### src/rtl/top.sv
// Counting-loop arithmetic kernel: a setup phase splits SETUP_CYCLES between bounds n and k,
// then "while (i <= n) { i++; j += i; }" runs one iteration per clock and the result is held.
module top #(
    parameter int W            = 13,
    parameter int SETUP_CYCLES = 16
) (
    input  logic         clk,
    input  logic         rst,
    input  logic         selector,
    output logic [W-1:0] i,
    output logic [W-1:0] j,
    output logic [W-1:0] k,
    output logic [W-1:0] n
);

    localparam int CW = (SETUP_CYCLES > 1) ? $clog2(SETUP_CYCLES) : 1;
    localparam logic [CW-1:0] SETUP_LAST = CW'(SETUP_CYCLES - 1);

    typedef enum logic [1:0] {
        ST_SETUP = 2'd0,
        ST_LOOP  = 2'd1,
        ST_DONE  = 2'd2
    } state_t;

    state_t        state_q, state_d;
    logic [CW-1:0] cnt_q, cnt_d;
    logic [W-1:0]  i_q, i_d;
    logic [W-1:0]  j_q, j_d;
    logic [W-1:0]  k_q, k_d;
    logic [W-1:0]  n_q, n_d;

    logic [W-1:0]  i_inc;
    logic          loop_go;

    assign i_inc   = i_q + W'(1);
    assign loop_go = (i_q <= n_q);

    always_comb begin
        // NOTE: every _d gets its hold value first so no path through the case can infer a latch.
        state_d = state_q;
        cnt_d   = cnt_q;
        i_d     = i_q;
        j_d     = j_q;
        k_d     = k_q;
        n_d     = n_q;

        unique case (state_q)
            ST_SETUP: begin
                if (selector) begin
                    n_d = n_q + W'(1);
                end else begin
                    k_d = k_q + W'(1);
                end
                // The final setup edge still applies its n/k update before leaving.
                if (cnt_q == SETUP_LAST) begin
                    state_d = ST_LOOP;
                end else begin
                    cnt_d = cnt_q + CW'(1);
                end
            end
            ST_LOOP: begin
                // j accumulates the already-incremented i, so j stays i(i+1)/2.
                if (loop_go) begin
                    i_d = i_inc;
                    j_d = j_q + i_inc;
                end else begin
                    state_d = ST_DONE;
                end
            end
            ST_DONE: begin
                state_d = ST_DONE;
            end
            default: begin
                state_d = ST_SETUP;
            end
        endcase
    end

    // NOTE: sequential state uses non-blocking assignments so all registers update from pre-edge values.
    always_ff @(posedge clk or negedge rst) begin
        if (!rst) begin
            state_q <= ST_SETUP;
            cnt_q   <= '0;
            i_q     <= '0;
            j_q     <= '0;
            k_q     <= '0;
            n_q     <= '0;
        end else begin
            state_q <= state_d;
            cnt_q   <= cnt_d;
            i_q     <= i_d;
            j_q     <= j_d;
            k_q     <= k_d;
            n_q     <= n_d;
        end
    end

    assign i = i_q;
    assign j = j_q;
    assign k = k_q;
    assign n = n_q;

endmodule

### config.mk
export PLATFORM = asap7
export DESIGN_NAME = top
export DESIGN_NICKNAME = d
export VERILOG_FILES = /design/src/rtl/top.sv
export SDC_FILE = /design/constraint.sdc
export NUM_CORES = 1
export LEC_CHECK = 0
export BUFFER_PORTS_ARGS = -buffer_cell BUFx2_ASAP7_75t_R
export CORE_MARGIN = 1
export CORE_UTILIZATION = 59
export CORNER = BC
export DETAILED_ROUTE_END_ITERATION = 10
export PLACE_DENSITY = 0.92
export SYNTH_ARGS = -nofsm -noshare
export SYNTH_HDL_FRONTEND = slang
export SYNTH_SLANG_ARGS = --single-unit
### constraint.sdc
# times in ps, capacitances in fF
create_clock -name clk -period 425 [get_ports clk]
set_input_delay 63.75 -clock clk [delete_from_list [all_inputs] [get_ports clk]]
set_output_delay 63.75 -clock clk [all_outputs]
set_load 10 [all_outputs]
==> results.tsv, run 1 <==
stage	metric	value	unit
status	outcome	finished clean	
drt	drt-total-wl	970	um
worst_setup_path	cp_data_required_time	457	ps
worst_setup_path	setup.worst_path.end_class	register	
floorplan	die-area	137.7	sq um
grt	grt_first_pass_wirelength	1.658	mm
yosys	post-synth-top-area-fraction	0.3933	
power_and_ir_drop	p_sw_frac	0.4756	
final_layout	diodes	0	
power_and_ir_drop	p_per_area	26000	nW/um^2
yosys	seq_area_frac_synth	0.3933	
yosys	synthTopCellsByArea	DFFASRHQNx1 (39%), XNOR2x2 (15%), INVx1 (4.9%)	
final_layout	area_growth	16.30	%
clock_tree	cts_inserted_buffers	9	
sta	timing.fmax	2.532	GHz
sta	final-hold-violation-count	0	
drt	viasPerCell	6.585	
grt	globalRouteOverflowTotal	0	
grt	grt_use_m4	0.02998	
worst_setup_path	crit_type	register to register	
yosys	ys_warn_count	1	
sta	slew_viol_final	0	
clock_tree	h-tree-depth	3	
grt	gr-usage-m2	0.2011	
sta	fin_setup_tns	0	ps
power_and_ir_drop	p_seq_frac	0.255	
yosys	synth_seq_cells	58	
drt	remaining_drc_errors	0	
grt	grt_pass1_vias	3551	
power_and_ir_drop	p_int	0.8863	mW
sta	finalCritPeriodShare	0.9291	
worst_setup_path	cp.arrival	427	ps
yosys	avgSynthCellArea	0.1448	sq um
clock_tree	clk_latency	45	ps
final_layout	multi_input_area	29.93	sq um
clock_tree	holdBufCountCts	0	
sta	slew_headroom	0.3731	
clock_tree	postCtsSetupBuffers	0	
drt	wl_per_cell	1.705	um
clock_tree	cts_root_buffer	BUFx2	
floorplan	coreArea	91.34	sq um
grt	gr-usage-m3	0.1908	
grt	grt.total_usage	0.09133	
final_layout	n_fill_cell	470	
sta	period_needed	394.9	ps
job	cap_violations	0	
place	portBuffers	54	
sta	rsz0062_at_grt	no	
clock_tree	cts.sinks	58	
power_and_ir_drop	power.leakage	35.22	nW
sta	worstMarginPinSlew	200.6	ps
drt	drt_iter0_drc	123	
floorplan	die-width	11.73	um
clock_tree	clk_pin_slew	24	ps
yosys	synth_cell_types	37	
final_layout	seq_area	21.99	sq um
final_layout	nets	500	
power_and_ir_drop	pwr-share-comb	0.644	
sta	setup_viol	0	
yosys	synth.largest_area_cell	DFFASRHQNx1	
place	gp_congestion	0.5428	
place	post-place-ws	34.38	ps
yosys	synth_async_sr_flop_share	1.000	
place	dp_hpwl	729.3	um
drt	drtAntennaViolNets	0	
worst_setup_path	crit_fanout	8	
drt	vias	3747	
floorplan	die_h	11.73	um
sta	setup_slack	30.13	ps
sta	whs	37.64	ps
floorplan	ios	55	
drt	drt_pass1_iterations	4	
floorplan	num_rows	35	
floorplan	start_util	0.6120	
clock_tree	clockBufferDepth	2	
power_and_ir_drop	p_clk_frac	0.102	
grt	busiest_layer	M2	
grt	grt_max_degree	59	
power_and_ir_drop	power.switching	0.8038	mW
yosys	syn_inst	386	
yosys	synth_ff_type	DFFASRHQNx1	
hold_path	hold_class	input port to register	
worst_setup_path	cp-start-kind	register	
sta	fin_skew	3.997	ps
power_and_ir_drop	irDropWorstVdd	6.452	mV
final_layout	drive_gt1_frac	0.4028	
yosys	synth_area	55.90	sq um
clock_tree	post_cts_resized	0	
clock_tree	cts_tree	built	
stage by stage:
stage | std cells | power, mW | util | cell area [sq um]
2_1_floorplan | 443 | 1.400 | - | 58.39
3_3_place_gp | 553 | 1.507 | 0.6923 | 63.23
3_5_place_dp | 553 | 1.523 | 0.6923 | 63.23
4_1_cts | 569 | 1.695 | 0.7117 | 65.01
5_1_grt | 569 | 1.744 | 0.7117 | 65.01
6_report | 569 | 1.690 | 0.7117 | 65.01
layout make-up:
class                           count  area share
Sequential cell                    58      0.3382
Clock buffer                       14     0.02467
Tap cell                           70     0.03140
Clock inverter                      2    0.002691
Tie cell                           58     0.03902
Multi-Input combinational cell    250      0.4604
Timing Repair Buffer               55     0.06190
Inverter                           62     0.04171
registers in the layout, summed over array words and instances, names as in the netlist:
signal and count:
i 13, j 13, k 13, n 13, cnt_q 4, state_q 2
metal layers:
| layer | wire length, um | part of all wire |
|---|---|---|
| M2 | 333 | 0.34 |
| M3 | 499 | 0.51 |
| M4 | 109 | 0.11 |
| M5 | 27 | 0.028 |
| M6 | 0 | 0 |
| M7 | 0 | 0 |
worst max-delay path, stage by stage (launching register included):
cell and delay, ps:
DFFASRHQNx1 66, XOR2x2 38, FAx1 19, FAx1 33, FAx1 41, OA21x2 28
AO22x1 18, AO32x1 25, AO211x2 19, AO211x2 17, OA211x2 27, OR3x1 21
AO21x1 18, XNOR2x1 9
final timing paths:
check / start / end / slack (ps) / cells after the start
min: selector / k[0]$_DFFE_PN0P_ / 38 / 3
min reg2reg: j[12]$_DFFE_PN0P_ / j[12]$_DFFE_PN0P_ / 42 / 2
max in group asynchronous: rst / j[0]$_DFFE_PN0P_ / 325 / 1
max reg2reg: i[1]$_DFFE_PN0P_ / j[12]$_DFFE_PN0P_ / 30 / 13
min in group asynchronous: rst / j[9]$_DFFE_PN0P_ / 52 / 1
max: i[1]$_DFFE_PN0P_ / j[12]$_DFFE_PN0P_ / 30 / 13
placed cells by master (no fill, tap or decap), types with 2 or more instances in the layout:
cell,instances
NOR2x1,18
OR2x2,15
OAI21x1,12
AO22x1,6
AO21x1,13
AO211x2,3
OA31x2,3
OA211x2,10
DFFASRHQNx1,58
OR5x1,3
BUFx2,64
AND2x2,15
MAJx2,4
XNOR2x1,3
XNOR2x2,51
OR3x1,21
BUFx12,3
AND3x1,4
INVx1,62
AO221x1,6
OA21x2,24
NAND2x1,16
OR4x1,2
AND5x1,3
FAx1,3
NOR3x1,3
AOI21x1,2
XOR2x2,3
TIEHIx1,58
power groups by stage:
stage / Combinational (mW) / Sequential, mW / Clock, mW
finish: 1.09 / 0.430 / 0.172
floorplan: 1.02 / 0.383 / 0
CTS: 1.09 / 0.430 / 0.173
global route: 1.13 / 0.439 / 0.180
detailed placement: 1.09 / 0.436 / 0
global placement: 1.07 / 0.433 / 0
cells in the mapped netlist (2+ instances only):
| cell type | number |
|---|---|
| XOR2x2 | 3 |
| OR2x2 | 15 |
| OAI21x1 | 12 |
| OA211x2 | 10 |
| FAx1 | 3 |
| BUFx3 | 4 |
| NOR3x1 | 3 |
| NAND2x1 | 16 |
| OR5x1 | 3 |
| DFFASRHQNx1 | 58 |
| XNOR2x1 | 3 |
| BUFx2 | 10 |
| AO21x1 | 13 |
| NOR2x1 | 18 |
| AO221x1 | 6 |
| OA31x2 | 3 |
| AOI21x1 | 2 |
| AO22x1 | 6 |
| OR3x1 | 21 |
| AO211x2 | 3 |
| XNOR2x2 | 51 |
| AND2x2 | 15 |
| AND3x1 | 4 |
| INVx1 | 62 |
| OA21x2 | 24 |
| MAJx2 | 4 |
| AND5x1 | 3 |
| OR4x1 | 2 |
logic make-up (layout without fill, tap and decap cells):
logic type	count (synthesis)	in the layout	share of synthesized area
and+or+nand+nor	102	102	0.1685
AOI/OAI and AO/OA	84	84	0.1823
buffers and inverters	77	133	0.07042
DFF	58	58	0.3933
xor gates and xnor gates	57	57	0.1643
adders and majority gates	7	7	0.02034
other	1	58	0.0007825
Power figures use the tool's default switching activity.
==> run 2, diff against run 1 <==
--- a/config.mk
+++ b/config.mk
@@ -13,2 +13,3 @@
 export PLACE_DENSITY = 0.92
+export RECOVER_POWER = 100
 export SYNTH_ARGS = -nofsm -noshare
==> constraint.sdc (replaced) <==
# times in ps, capacitances in fF
create_clock -name clk -period 425 [get_ports clk]
set_input_delay 21.25 -clock clk [delete_from_list [all_inputs] [get_ports clk]]
set_output_delay 21.25 -clock clk [all_outputs]
set_load 10 [all_outputs]
==> results.tsv, run 2 (synthesis gave the netlist of run 1 again) <==
stage	metric	value	unit
drt	vias	3791	
floorplan	start_util	0.6120	
worst_setup_path	r2r_start	i[1]$_DFFE_PN0P_	
worst_setup_path	crit_path_start	i[1]$_DFFE_PN0P_	
worst_setup_path	r2r_cells	13	
worst_setup_path	timing.rr.end	j[12]$_DFFE_PN0P_	
place	portBuffers	54	
worst_setup_path	cpMostUsedCell	FAx1	
drt	drtAntennaViolNets	0	
grt	grt.total_usage	0.09133	
worst_setup_path	cpPeakStageDelay	66	ps
grt	grt_pass1_vias	3558	
clock_tree	holdBufCountCts	1	
grt	grt_max_degree	59	
grt	globalRouteOverflowTotal	0	
power_and_ir_drop	irDropWorstVdd	6.461	mV
hold_path	holdCritStartpoint	selector	
job	cap_violations	0	
floorplan	num_rows	35	
drt	remaining_drc_errors	0	
floorplan	die_h	11.73	um
worst_setup_path	cp-start-kind	register	
sta	timing.fmax	2.538	GHz
final_layout	drive_gt1_frac	0.4040	
worst_setup_path	cp_data_required_time	457	ps
clock_tree	cts_inserted_buffers	9	
power_and_ir_drop	power.leakage	35.23	nW
worst_setup_path	cp.arrival	426	ps
drt	drt_pass1_iterations	2	
worst_setup_path	regToRegSetupSlack	31	ps
clock_tree	cts_tree	built	
final_layout	area_growth	16.41	%
clock_tree	clk_latency	46	ps
place	dp_hpwl	729.3	um
place	gp_congestion	0.5428	
floorplan	die-area	137.7	sq um
drt	drt-total-wl	971	um
drt	viasPerCell	6.651	
sta	rsz0062_at_grt	no	
clock_tree	h-tree-depth	3	
clock_tree	cts.sinks	58	
clock_tree	clk_pin_slew	24	ps
hold_path	hold_path_depth	4	
drt	drt_iter0_drc	118	
worst_setup_path	crit_type	register to register	
drt	wl_per_cell	1.704	um
sta	fin_setup_tns	0	ps
status	outcome	finished clean	
sta	worstMarginPinSlew	195.4	ps
final_layout	final_core_util	0.7124	
floorplan	coreArea	91.34	sq um
place	post_dp_cell_area	63.23	sq um
sta	slew_headroom	0.3895	
sta	setup_viol	0	
floorplan	ios	55	
hold_path	whs_endpoint	k[0]$_DFFE_PN0P_	
worst_setup_path	crit_fanout	8	
power_and_ir_drop	p_per_area	26010	nW/um^2
final_layout	final_cell_mix	BUFx2 (66), INVx1 (62), DFFASRHQNx1 (58), TIEHIx1 (58), XNOR2x2 (51)	
worst_setup_path	path_buf_inv	0	
sta	period_needed	394.0	ps
sta	whs	6.529	ps
sta	slew_viol_final	0	
clock_tree	postCtsSetupBuffers	0	
clock_tree	clockBufferDepth	2	
final_layout	nets	501	
final_layout	final_area	65.07	sq um
sta	final-hold-violation-count	0	
power_and_ir_drop	design_power_total	1.692	mW
grt	grt_first_pass_wirelength	1.658	mm
worst_setup_path	cpLargestDelayFamily	compound AO/OA/AOI/OAI gates	
clock_tree	cts_root_buffer	BUFx2	
clock_tree	post_cts_resized	0	
floorplan	die-width	11.73	um
worst_setup_path	slowest_stage	DFFASRHQNx1	
sta	fin_skew	4.450	ps
sta	finalCritPeriodShare	0.9272	
final_layout	diodes	0	
worst_setup_path	setup.worst_path.end_class	register	
hold_path	hold_class	input port to register	
worst_setup_path	path_cells	XOR2x2 > FAx1 > FAx1 > FAx1 > OA21x2 > AO22x1 > AO32x1 > AO211x2 > AO211x2 > OA211x2 > OR3x1 > AO21x1 > XNOR2x1	
final_layout	final_common_cell	BUFx2	
[run 2: cell count changes in the layout (fill, tap and decap cells not counted)]
| cell | before | now |
|---|---|---|
| BUFx2 | 64 | 66 |
| BUFx3 | 1 | 0 |
[run 2: cell type report]
class | count | area (sq um)
multi-input cells | 250 | 29.93
fillers | 467 | 26.27
flip-flops and latches | 58 | 21.99
repair buffers | 56 | 4.082
inverters | 62 | 2.712
tie cells | 58 | 2.537
well taps | 70 | 2.041
clock buffers | 14 | 1.604
clock inverters | 2 | 0.1750
[run 2: worst max path at each step]
| stage | to | slack (ps) | depth (start not counted) |
|---|---|---|---|
| 2_1_floorplan | j[12]$_DFFE_PN0P_ | 42 | 14 |
| 3_3_place_gp | j[12]$_DFFE_PN0P_ | 43 | 13 |
| 3_5_place_dp | j[12]$_DFFE_PN0P_ | 34 | 13 |
| 4_1_cts | j[12]$_DFFE_PN0P_ | 31 | 13 |
| 5_1_grt | j[12]$_DFFE_PN0P_ | 18 | 13 |
| 6_report | j[12]$_DFFE_PN0P_ | 31 | 13 |
[run 2: metrics by stage]
stage               setup WS, ps  cells
floorplan                  41.86    443
global placement           43.33    553
detailed placement         34.38    553
CTS                        30.56    570
global route               18.03    570
finish                     30.96    570
[run 2: report_power, final]
group | switching, mW | internal (mW)
registers | 0.123 | 0.308
logic | 0.603 | 0.487
clock network | 0.0799 | 0.0920
[run 2: worst register-to-register path, stage delays in order, from the launching register on]
cell	delay, ps
DFFASRHQNx1	66
XOR2x2	39
FAx1	19
FAx1	33
FAx1	42
OA21x2	28
AO22x1	18
AO32x1	25
AO211x2	19
AO211x2	17
OA211x2	27
OR3x1	21
AO21x1	19
XNOR2x1	10
[run 2: routing by layer]
layer  vias to the layer above  GRT usage  wire length (um)
M1                        1413          -                 -
M2                        2103     0.2014               335
M3                         243     0.1908               498
M4                          32    0.02969               110
M5                           0    0.02404                26
M6                           0          0                 0
M7                           -          0                 0
